<file path="src/rtl/card_pkg.sv">
// card_pkg: shared constants, FSM state type and card encoding
// for the blackjack card dealer and downstream hand scoring.
package card_pkg;

    localparam int CARD_W    = 8;
    localparam int DECK_SIZE = 52;
    localparam int RANKS     = 13;

    typedef enum logic {
        ST_IDLE  = 1'b0,
        ST_PROBE = 1'b1
    } dealer_state_t;

    // Deck index 0..51 -> {2'b00, suit[1:0], rank[3:0]}, rank 1..13.
    // Subtracting the suit base only on the low nibble is exact
    // because the remainder is always below 16.
    function automatic logic [CARD_W-1:0] card_code(input logic [5:0] idx);
        logic [1:0] s;
        logic [3:0] rk;
        if (idx >= 6'(3*RANKS)) begin
            s  = 2'd3;
            rk = idx[3:0] - 4'((3*RANKS) % 16);
        end else if (idx >= 6'(2*RANKS)) begin
            s  = 2'd2;
            rk = idx[3:0] - 4'((2*RANKS) % 16);
        end else if (idx >= 6'(RANKS)) begin
            s  = 2'd1;
            rk = idx[3:0] - 4'(RANKS % 16);
        end else begin
            s  = 2'd0;
            rk = idx[3:0];
        end
        return {2'b00, s, rk + 4'd1};
    endfunction

endpackage

</file>
<file path="src/rtl/card_lfsr.sv">
// card_lfsr: free-running 16-bit Galois LFSR, x^16+x^14+x^13+x^11+1.
// Ports: clk_i, rst_i (async, active-low), lfsr_o[15:0]. SEED=0 maps to 1.
module card_lfsr #(
    parameter logic [15:0] SEED = 16'hACE1
) (
    input  logic        clk_i,
    input  logic        rst_i,
    output logic [15:0] lfsr_o
);

    // The all-zero state would lock the register forever.
    localparam logic [15:0] SEED_EFF = (SEED == 16'h0000) ? 16'h0001 : SEED;
    localparam logic [15:0] TAPS     = 16'hB400;

    logic [15:0] r_lfsr;

    always_ff @(posedge clk_i or negedge rst_i) begin
        if (!rst_i) begin
            r_lfsr <= SEED_EFF;
        end else if (r_lfsr[0]) begin
            r_lfsr <= (r_lfsr >> 1) ^ TAPS;
        end else begin
            r_lfsr <= r_lfsr >> 1;
        end
    end

    assign lfsr_o = r_lfsr;

endmodule

</file>
<file path="src/rtl/card_dealer.sv">
// card_dealer: draws cards without replacement from a 52-card deck.
// Ports: clk_i, rst_i (async low), deal_i, shuffle_i -> card_o[7:0],
// save_o (1-cycle strobe), busy_o, deck_empty_o, cards_left_o[5:0].
// Build option: CARD_DEALER_SEQ_EN deals the deck in index order.
module card_dealer
    import card_pkg::*;
#(
    parameter logic [15:0] SEED = 16'hACE1
) (
    input  logic              clk_i,
    input  logic              rst_i,
    input  logic              deal_i,
    input  logic              shuffle_i,
    output logic [CARD_W-1:0] card_o,
    output logic              save_o,
    output logic              busy_o,
    output logic              deck_empty_o,
    output logic [5:0]        cards_left_o
);

    dealer_state_t      r_state;
    logic [5:0]         r_idx;
    logic [DECK_SIZE-1:0] r_used;
    logic [5:0]         r_left;
    logic [CARD_W-1:0]  r_card;
    logic               r_save;

    logic [15:0]        w_lfsr;
    logic [5:0]         w_cand;

    card_lfsr #(
        .SEED   (SEED)
    ) u_lfsr (
        .clk_i  (clk_i),
        .rst_i  (rst_i),
        .lfsr_o (w_lfsr)
    );

`ifdef CARD_DEALER_SEQ_EN
    // Next undealt position in deck order; probing never advances.
    assign w_cand = 6'(DECK_SIZE) - r_left;
`else
    // Fold 52..63 back onto 0..11.
    assign w_cand = (w_lfsr[5:0] >= 6'(DECK_SIZE)) ?
                    (w_lfsr[5:0] - 6'(DECK_SIZE)) : w_lfsr[5:0];
`endif

    always_ff @(posedge clk_i or negedge rst_i) begin
        if (!rst_i) begin
            r_state <= ST_IDLE;
            r_idx   <= '0;
            r_used  <= '0;
            r_left  <= 6'(DECK_SIZE);
            r_card  <= '0;
            r_save  <= 1'b0;
        end else begin
            r_save <= 1'b0;
            if (shuffle_i) begin
                r_used  <= '0;
                r_left  <= 6'(DECK_SIZE);
                r_state <= ST_IDLE;
            end else begin
                unique case (r_state)
                    ST_IDLE: begin
                        if (deal_i && (r_left != 6'd0)) begin
                            r_idx   <= w_cand;
                            r_state <= ST_PROBE;
                        end
                    end
                    ST_PROBE: begin
                        if (!r_used[r_idx]) begin
                            r_used[r_idx] <= 1'b1;
                            r_card        <= card_code(r_idx);
                            r_save        <= 1'b1;
                            r_left        <= r_left - 6'd1;
                            r_state       <= ST_IDLE;
                        end else if (r_idx == 6'(DECK_SIZE - 1)) begin
                            r_idx <= 6'd0;
                        end else begin
                            r_idx <= r_idx + 6'd1;
                        end
                    end
                    default: r_state <= ST_IDLE;
                endcase
            end
        end
    end

    assign card_o       = r_card;
    assign save_o       = r_save;
    assign cards_left_o = r_left;
    assign busy_o       = (r_state == ST_PROBE);
    assign deck_empty_o = (r_left == 6'd0);

`ifdef CARD_DEALER_SEQ_EN
    logic w_unused;
    assign w_unused = ^w_lfsr;
`endif

endmodule
</file>
<file path="config.mk">
export PLATFORM = asap7
export DESIGN_NAME = card_dealer
export DESIGN_NICKNAME = d
export VERILOG_FILES = /design/src/rtl/card_pkg.sv /design/src/rtl/card_lfsr.sv /design/src/rtl/card_dealer.sv
export SDC_FILE = /design/constraint.sdc
export NUM_CORES = 1
export LEC_CHECK = 0
export BUFFER_PORTS_ARGS = -buffer_cell BUFx2_ASAP7_75t_R
export CORE_UTILIZATION = 65
export CORNER = BC
export DETAILED_ROUTE_END_ITERATION = 16
export HOLD_SLACK_MARGIN = 3.0
export PLACE_DENSITY = 0.84
export SLEW_MARGIN = 20
export SYNTH_ARGS = -nofsm -noshare
export SYNTH_HDL_FRONTEND = slang
export SYNTH_HIERARCHICAL = 1
export SYNTH_MINIMUM_KEEP_SIZE = 0
export SYNTH_SLANG_ARGS = --single-unit
</file>
<file path="constraint.sdc">
# times in ps, capacitances in fF
create_clock -name clk_i -period 516 [get_ports clk_i]
set_input_delay 25.8 -clock clk_i [delete_from_list [all_inputs] [get_ports clk_i]]
set_output_delay 25.8 -clock clk_i [all_outputs]
set_load 1 [all_outputs]
</file>
Word level (Yosys, flattened, before mapping)
Index checks and enable logic that the tools add are counted.

Muxes and demuxes: 32. Magnitude comparators: 6. Shift-type cells: 0. Reduce and logical (&&, ||, !) cells: 8. $mul: 0. Add/subtract/negate cells: 7. Bitwise logic cells: 5. Divide/modulo/power cells: 0. Equal/unequal tests: 4.

Operator list (count): $mux 52 (3); $or 52x52->52 (1); $mux 6 (7); $mux 4 (6); $mux 16 (1); $ge 6x6->1 const B (2); $pmux 6 s2 (1); $mux 1 (9); $sub 4x4->4 const B (2); $lt 6x7->1 const B (1); $add 6x1->6 const B (1); $bmux 1 s6 (1); $demux 1 s6 (1); $eq 6x6->1 const B (1); $ge 6x1->1 const B (1); $ge 6x4->1 const B (1); $ge 6x5->1 const B (1); $logic_not 6->1 (1); $reduce_and 3->1 (2); $reduce_bool 6->1 (1); $sub 6x1->6 const B (1); $sub 6x6->6 const B (1); $add 4x1->4 const B (1); $mux 2 (2); other kinds (9) (13).

Output and inout bits: 17. Input bits: 4. Bits in latches: 0. Word-level logic and storage cells: 69. Flip-flop bits (word level): 88. Bits in writable memories: 0. Memories: 0. ROM bits: 0.

Depth between registers and ports, before layout
Gate-level depths: netlist of run 1.

Word-level depth: 8. Gate-level depth with buffers: 11. Mapped depth without buffers: 7.

Modules after synthesis
The synthesis of run 1 kept the hierarchy.

Modules (own cells, without submodules): card_dealer (cells an instance 508, seq. area each 27.294 sq um, area an instance 70.013 sq um, times used 1); card_lfsr (cells an instance 36, seq. area each 6.065 sq um, area an instance 7.334 sq um, times used 1).

Least setup slack after synthesis of run 1
No wires, ideal clock.

Kind: reg2reg. From: register r_idx[0]. To: register r_used[21]. Setup slack: 246.3 ps. Arrival: 254.3 ps. Path buffers: 2. Cell stages (with the launch flop): 10. Data required time: 500.6 ps. Setup time: 15.4 ps. Clock period less this slack: 269.7 ps. Path through: DFFASRHQNx1 > INVx2 > OA211x2 > OA211x2 > OR2x2 > OR5x1 > BUFx6f > BUFx4f > OR4x1 > AOI21x1.

Longest elaborated chain between the ends: 8. Elaborated cells on any way between the ends: 13. Classes of those cells: order compare: 2; eq/ne: 1; mux: 7; bitwise: 1; reduce/logical: 2.

Ends and longest elaborated chain: start, declared (RTL line card_dealer.sv:22) `logic [5:0] r_idx;`; start signal, assigned (RTL line card_dealer.sv:66) `r_idx <= w_cand;`; start signal, assigned (RTL line card_dealer.sv:80) `r_idx <= r_idx + 6'd1;`; $lt 6x7->1 (implied by the code) or $ge 6x1->1 (tied branches) (RTL line card_dealer.sv:72) `r_used[r_idx] <= 1'b1;`; $logic_and 1x1->1 (implied by the code) (RTL line card_dealer.sv:72); $mux 1 (implied by the code) (RTL line card_dealer.sv:72); $demux 1 s6 (RTL line card_dealer.sv:72); $or 52x52->52 (no line); $mux 52 (RTL line card_dealer.sv:71) `if (!r_used[r_idx]) begin`; $mux 52 (RTL line card_dealer.sv:63) `unique case (r_state)`; $mux 52 (RTL line card_dealer.sv:58) `if (shuffle_i) begin`; end signal, assigned (RTL line card_dealer.sv:52) `r_used <= '0;`; end signal, assigned (RTL line card_dealer.sv:59) `r_used <= '0;`; end signal, assigned by index (RTL line card_dealer.sv:72); end, declared (RTL line card_dealer.sv:23) `logic [DECK_SIZE-1:0] r_used;`.

Parallel ways exist; a longest one is shown, timed or not. The select of a mux whose other input is x is not followed. A chain may end at the register's enable or synchronous reset.

Worst setup path after layout of run 1
From: register r_idx[0]. To: register r_used[11].

The elaborated chain is that of the path after synthesis.

==> reports/results.tsv, run 1 <==
metric	value	unit
min_path_type	in2reg	
leakagePower	38.8	nW
clock_sinks	88	
start_util	0.659	
m3_length	811	µm
drc	0	
crit_top_cell	OA211x2	
status	complete, no violations	
die_area	166	µm²
critPathBufInv	1	
max-clock-path-buffers	2	
fin_nets	624	
clk_latency	50	ps
worst_pin_slew	224	ps
cts_root_buf	BUFx4	
drv_cap	0	
setup_ws	125	ps
reg2reg_from	r_idx[0]	
vdd_ir_drop_max	5200	µV
grt_pass1_wl	2530	µm
crit_slowest_cell	DFFASRHQNx1	
antenna_cells	0	
power_density	8730	nW/µm²
vias	5685	
cp-startpoint	r_idx[0]	
wl	1570	µm
cts_buffers	9	
grt-ovfl-total	0	
startpoint_type	flip-flop	
rows	40	
drive_gt1_frac	0.227	
hold_viol	0	
yosysWarnings	33	
crit_fanout	33	
endpoint_kind	flip-flop	
setup_viol	0	
post-place-ws	135	ps
required	552	ps
hpwl	1050	µm
drv_slew	0	
tns	0	ps
drtPass1Iterations	4	
vias_per_cell	8.06	
syn_inst	541	
htree_levels	3	
grt_max_degree	65	
syn_avg_cell_area	0.143	µm²
worstSetupPathType	reg2reg	
cts_tree	done	
cpLargestDelayFamily	simple AND/OR/NAND/NOR gates	
wl_m2	508	µm
ant_nets	0	
grt_usage	0.118	
synthToLayoutAreaGrowth	8.59	%
fin_crit_sh	0.758	
fp.dieH	12.9	µm
grt_pass1_vias	4863	
place.gp.congestion	0.613	
clkTransAtPathRegs	21	ps
hold_slack	6.94	ps
ios	21	
hold_buffers	0	
fin_skew	3.75	ps
fin_crit	391	ps
die_x	12.9	µm
fmax	2560	MHz
m4_length	222	µm
min_from	shuffle_i	
crit_arrival	427	ps
fillCellCount	554	
portBuffers	18	
coreArea	117	µm²
rsz0062_at_grt	no	
cts_setup_buffers	0	
initialDrtViolationCount	275	
syn_area	77.2	µm²
cp_cell_sequence	OA211x2, OA211x2, OR2x2, OR5x1, BUFx3, OR4x1, AOI21x1	
post_cts_resized	0	
slew_headroom	0.301	
slowest_delay	100	ps
wl_per_cell	2.23	µm
==> final timing paths <==
kind,endpoint,slack [ps],cells after the start
hold reg to reg,u_lfsr/lfsr_o[8],31,1
hold / removal,r_used[13],7,2
max in group asynchronous,u_lfsr/lfsr_o[15],379,2
setup reg to reg,r_used[11],125,7
setup / recovery,r_used[11],125,7
min in group asynchronous,u_lfsr/lfsr_o[8],14,1
==> power breakdown <==
| part | total [mW] | switching, mW | internal [mW] |
|---|---|---|---|
| logic | 0.365 | 0.214 | 0.151 |
| clock network | 0.153 | 0.101 | 0.0517 |
| registers | 0.214 | 0.0274 | 0.187 |
| total | 0.732 | 0.342 | 0.390 |
==> stage by stage <==
step,instance area (µm²),power (mW),instances,util
after floorplan,81.0,0.541,628,-
after global placement,81.4,0.574,687,0.695
after detailed placement,81.4,0.577,687,0.695
after CTS,83.2,0.725,703,0.710
after global routing,83.8,0.753,705,0.715
final,83.8,0.732,705,0.715
==> worst register-to-register path: stages (launching register included) <==
cell and delay (ps):
DFFASRHQNx1 100, OA211x2 64, OA211x2 25, OR2x2 18, OR5x1 67, BUFx3 53, OR4x1 42, AOI21x1 10
==> layout make-up <==
class                   count  area [µm²]  share of cell area
clock buffers               9       0.919              0.0110
clock inverters             7       0.860              0.0103
inverters                  54        2.39              0.0285
multi-input cells         347        37.1               0.443
flip-flops and latches     88        33.4               0.398
well taps                  80        2.33              0.0278
tie cells                  90        3.94              0.0469
repair buffers             30        2.95              0.0351
==> cells in the final DEF (no fill, tap or decap), types with 4 or more instances in the layout <==
cell / n
TIEHIx1: 88
OR3x1: 39
AND5x1: 4
BUFx3: 8
AND3x1: 15
AO21x1: 24
OAI21x1: 7
DFFASRHQNx1: 88
AO32x1: 13
OA211x2: 22
BUFx4: 9
NAND2x1: 24
AOI21x1: 37
OR2x2: 15
NOR2x1: 14
OA21x2: 25
AND4x1: 4
BUFx2: 18
OAI22x1: 18
INVx1: 52
OR4x1: 39
AND2x2: 15
==> state kept, by name, indices dropped and copies added (netlist names) <==
signal         count
card_o             6
r_idx              6
u_lfsr/lfsr_o     16
save_o             1
r_used            52
busy_o             1
cards_left_o       6
==> metal layers <==
layer  global-route usage  share of wire  vias to the layer above
M3                  0.243           0.52                      546
M5                 0.0303          0.018                        0
M6                      0              0                        0
M7                      0              0                        -
M1                      -              -                     1997
M2                  0.285           0.32                     3111
M4                 0.0231           0.14                       31
Note: power is estimated with default switching activity, not from simulation.
==> inputs of run 2 (changes only) <==
Settings changed: CORE_UTILIZATION 65 to 56, PLACE_DENSITY 0.84 to 0.77.
Clock period 516 ps to 330 ps, I/O delays scaled along.
==> run 2 against run 1 <==
Compared with the run above:
- global-route usage fell by 1.4 points
- register-to-register slack worse by 110 ps
- final cell count is 2.0% higher
- combinational power increased by 59%
- fmax rose by 26%
- sequential share of layout area decreased by 0.40 points
- sequential power rose by 54%
- wire length increased by 1.8%
- clock power is 80% higher
- die area is 13% higher
- critical path type unchanged
==> reports/results.tsv, run 2 (synthesis results as in run 1) <==
metric	value	unit	change
rsz0062_at_grt	no		
reg2reg_from	r_idx[3]		
vdd_ir_drop_max	4660	µV	-10%
slew_headroom	0.369		+0.0671
start_util	0.570		-0.0885
drv_slew	0		unchanged
drc	0		unchanged
antenna_cells	0		unchanged
whs_path_depth	5		+3
cts_root_buf	BUFx4		
clock_sinks	88		unchanged
coreArea	135	µm²	+16%
most-common-layout-cells	88 x DFFASRHQNx1, 88 x TIEHIx1, 52 x INVx1, 39 x OR4x1, 39 x OR3x1		
wl	1600	µm	+1.8%
die_x	13.7	µm	+6.5%
power_density	14000	nW/µm²	+60%
crit_fanout	19		-42%
fin_crit	311	ps	-80.5 ps
regMostFlops	r_used		
max-clock-path-buffers	2		unchanged
power	1.19	mW	+62%
rows	43		+7.5%
fin_skew	3.43	ps	-0.319 ps
htree_levels	3		unchanged
hpwl	1120	µm	+6.4%
required	373	ps	-179 ps
cts_setup_buffers	0		unchanged
fin_crit_sh	0.942		+0.184
fmax	3220	MHz	+26%
place.gp.congestion	0.598		-2.5%
grt_usage	0.105		-0.0136
fp.dieH	13.7	µm	+6.5%
leakagePower	39.6	nW	+2.0%
drtPass1Iterations	4		unchanged
fin_nets	632		+1.3%
r2r-end	r_used[23]		
initialDrtViolationCount	199		-28%
cts_buffers	9		unchanged
grt_pass1_wl	2560	µm	+1.3%
rrSetupSlack	19	ps	-106 ps
drive_gt1_frac	0.237		+0.00977
grt_max_degree	60		-7.7%
startpoint_type	flip-flop		
die_area	189	µm²	+13%
crit_arrival	354	ps	-73 ps
min_from	deal_i		
clkTransAtPathRegs	20	ps	about the same
largest_reg_flops	52		unchanged
setup_viol	0		unchanged
vias_per_cell	7.84		-2.7%
worstSetupPathType	reg2reg		
grt_pass1_vias	5072		+4.3%
wl_per_cell	2.22	µm	-0.14%
tns	0	ps	unchanged
worst_pin_slew	202	ps	-21.5 ps
status	complete, no violations		
ios	21		unchanged
min_path_type	in2reg		
synthToLayoutAreaGrowth	9.69	%	
clk_latency	50	ps	about the same
hold_buffers	0		unchanged
post-route-util	0.625		-0.0899
vias	5639		-0.81%
hold_viol	0		unchanged
ant_nets	0		unchanged
fillCellCount	722		+30%
cts_tree	done		
r2r_cells	7		unchanged
endpoint_kind	flip-flop		
portBuffers	18		unchanged
post_cts_resized	0		unchanged
grt-ovfl-total	0		unchanged
hold_end	r_idx[4]		
drv_cap	0		unchanged
==> run 2: through the flow <==
stage | hold slack [ps] | worst slack [ps] | cell area (µm²) | cells
after CTS | 3.47 | 25.8 | 84.7 | 719
after floorplan | -9.29 | 60.3 | 81.0 | 628
after detailed placement | 31.6 | 30.3 | 82.5 | 703
final | 6.34 | 19.1 | 84.7 | 719
after global routing | 5.72 | 12.2 | 84.7 | 719
after global placement | 31.1 | 32.5 | 82.5 | 703
==> run 2: worst max-delay path by stage <==
stage	start	endpoint	slack, ps	cells past startpoint
2_1_floorplan	r_idx[0]	r_used[21]	60	9
3_3_place_gp	r_idx[0]	r_idx[0]	32	8
3_5_place_dp	r_idx[3]	r_used[23]	30	7
4_1_cts	r_idx[3]	r_used[23]	26	7
5_1_grt	r_idx[3]	r_used[46]	12	7
6_report	r_idx[3]	r_used[23]	19	7
==> run 2: final cells by class <==
class	instances	area, µm²	share of cell area
multi-input combinational	347	37.1	0.438
sequential	88	33.4	0.394
tie	90	3.94	0.0465
timing repair buffer	38	3.24	0.0382
tap	86	2.51	0.0296
inverter	54	2.39	0.0282
clock buffer	12	1.56	0.0184
clock inverter	4	0.598	0.00706
==> run 2: power by group <==
part           switching (mW)  total, mW  internal [mW]  leakage [nW]
Sequential             0.0360      0.329          0.293          9.06
Combinational           0.341      0.582          0.241          28.9
Clock                   0.146      0.275          0.129          1.60
==> run 2: per-layer routing <==
metal,vias up,wire [µm],track usage
M5,0,44,0.0306
M7,-,0,0
M6,0,0,0
M2,3110,551,0.244
M4,38,191,0.0198
M1,2014,-,-
M3,477,811,0.217
==> run 2: worst max-delay path: stages (launching register included) <==
cell and delay, ps:
DFFASRHQNx1 71, INVx2 27, OR3x1 44, INVx1 12, OA31x2 31, NOR3x1 36
NAND2x2 56, OAI22x1 16
==> inputs of run 3 (changes only) <==
Settings changed: PLACE_DENSITY 0.77 to 0.79, SLEW_MARGIN 20 to 40, TNS_END_PERCENT set to 1.
==> run 3 against run 2 <==
Compared with the run above:
- highest routed layer unchanged
- power is 0.74% lower
- setup slack worse by 9.0 ps
- count of clock-buffer cells in the layout is 1 higher
- critical path type unchanged
- non-clock buffer count is 5 higher
- final area is 0.64% higher
- hold slack better by 2.4 ps
- largest power group unchanged
- fmax is 2.8% lower
- largest cell class unchanged
- sequential cell count stayed put
- critical endpoint unchanged
- final cell count is 0.70% higher
- clock power is 4% lower
- register-to-register slack worse by 9 ps
==> reports/results.tsv, run 3 (synthesis results as in run 1) <==
metric	value	unit	change
largest_reg_flops	52		unchanged
crit_arrival	362	ps	+8 ps
rows	43		unchanged
antenna_cells	0		unchanged
drtPass1Iterations	4		unchanged
hold_buffers	1		+1
drive_gt1_frac	0.243		+0.00598
post_cts_resized	0		unchanged
worst_pin_slew	100	ps	-102 ps
fmax	3130	MHz	-2.8%
hpwl	1120	µm	+0.28%
drv_slew	0		unchanged
cts_setup_buffers	0		unchanged
clk_latency	50	ps	about the same
clock_sinks	88		unchanged
crit_slowest_cell	DFFASRHQNx1		
portBuffers	18		unchanged
cts_root_buf	BUFx4		
regMostFlops	r_used		
initialDrtViolationCount	176		-12%
cts_tree	done		
min_from	deal_i		
cp-startpoint	r_idx[1]		
slowest_delay	70	ps	about the same
hold_viol	0		unchanged
drv_cap	0		unchanged
coreArea	135	µm²	unchanged
grt-ovfl-total	0		unchanged
htree_levels	3		unchanged
grt_usage	0.106		+0.000991
multi_input_area	37.1	µm²	unchanged
startpoint_type	flip-flop		
cp_cell_sequence	INVx1, BUFx3, AND3x1, AO221x1, OA31x2, NOR3x1, NAND2x2, OAI22x1		
crit_fanout	19		unchanged
vias	5687		+0.85%
slew_headroom	0.687		+0.319
grt_pass1_wl	2570	µm	+0.35%
fin_crit_sh	0.970		+0.0274
wl	1620	µm	+1.4%
ios	21		unchanged
clkTransAtPathRegs	20	ps	about the same
power_density	13800	nW/µm²	-1.4%
wl_per_cell	2.24	µm	+0.74%
worstSetupPathType	reg2reg		
required	372	ps	about the same
post-route-util	0.629		+0.00398
cts_buffers	9		unchanged
die_area	189	µm²	unchanged
tns	0	ps	unchanged
endpoint_kind	flip-flop		
status	complete, no violations		
fin_crit	320	ps	+9.04 ps
ff_latch_area	33.4	µm²	unchanged
place.gp.congestion	0.610		+2.1%
rsz0062_at_grt	no		
ant_nets	0		unchanged
vias_per_cell	7.85		+0.15%
grt_max_degree	56		-6.7%
fp.dieH	13.7	µm	unchanged
vdd_ir_drop_max	3810	µV	-18%
max-clock-path-buffers	2		unchanged
drc	0		unchanged
fillCellCount	680		-5.8%
fin_nets	637		+0.79%
reg2reg_from	r_idx[1]		
most-common-layout-cells	88 x DFFASRHQNx1, 88 x TIEHIx1, 52 x INVx1, 39 x OR4x1, 39 x OR3x1		
grt_pass1_vias	4962		-2.2%
start_util	0.570		unchanged
synthToLayoutAreaGrowth	10.4	%	
leakagePower	40.2	nW	+1.6%
setup_viol	0		unchanged
fin_skew	4.69	ps	+1.26 ps
die_x	13.7	µm	unchanged
min_path_type	in2reg		
==> run 3: cell count changes in the layout (fill, tap and decap cells not counted) <==
cell and delta:
BUFx2 +6, BUFx3 -4, BUFx6f +2, BUFx16f +1, BUFx8 +1, CKINVDCx5p33 -1
INVx3 +1, INVx4 -1
==> run 3: worst paths after layout <==
check                               endpoint  slack, ps  cells after the start
hold / removal                      r_idx[4]          9                      5
min in group asynchronous    cards_left_o[3]         15                      5
hold reg to reg             u_lfsr/lfsr_o[0]         29                      1
max in group asynchronous  u_lfsr/lfsr_o[15]        266                      5
setup reg to reg                  r_used[23]         10                      8
setup / recovery                  r_used[23]         10                      8
==> run 3: area by class of cell <==
type | instances | share of cell area
well taps | 86 | 0.0294
flip-flops and latches | 88 | 0.391
clock buffers | 13 | 0.0185
clock inverters | 3 | 0.00308
inverters | 54 | 0.0281
repair buffers | 43 | 0.0481
tie cells | 90 | 0.0462
multi-input cells | 347 | 0.435
==> run 3: power by group <==
group          switching [mW]  internal (mW)
Combinational           0.341          0.244
Clock                   0.141          0.122
Sequential             0.0346          0.293
==> run 3: routing by layer <==
layer / global-route usage / share of wire / wire length (µm) / vias to the layer above
M6: 0 / 0 / 0 / 0
M1: - / - / - / 2023
M7: 0 / 0 / 0 / -
M4: 0.0233 / 0.12 / 197 / 53
M3: 0.214 / 0.51 / 833 / 460
M2: 0.245 / 0.33 / 540 / 3151
M5: 0.0352 / 0.031 / 50 / 0
==> run 3: critical path, delay by kind of cell, from the launching register on <==
kind,cells,cell delay [ps]
compound gates,3,71
buf+inv,2,42
flops,1,70
simple gates,3,120
==> run 3: through the flow <==
step / instance area, µm² / power (mW) / hold WS [ps] / std cells / worst slack [ps]
after floorplan: 81.0 / 0.847 / -9.29 / 628 / 60.3
after global placement: 82.5 / 0.902 / 31.2 / 701 / 24.2
after detailed placement: 82.5 / 0.909 / 31.3 / 701 / 21.2
after CTS: 84.4 / 1.17 / 6.66 / 718 / 18.9
after global routing: 85.2 / 1.21 / 7.24 / 724 / 4.46
final: 85.2 / 1.18 / 8.73 / 724 / 10.1
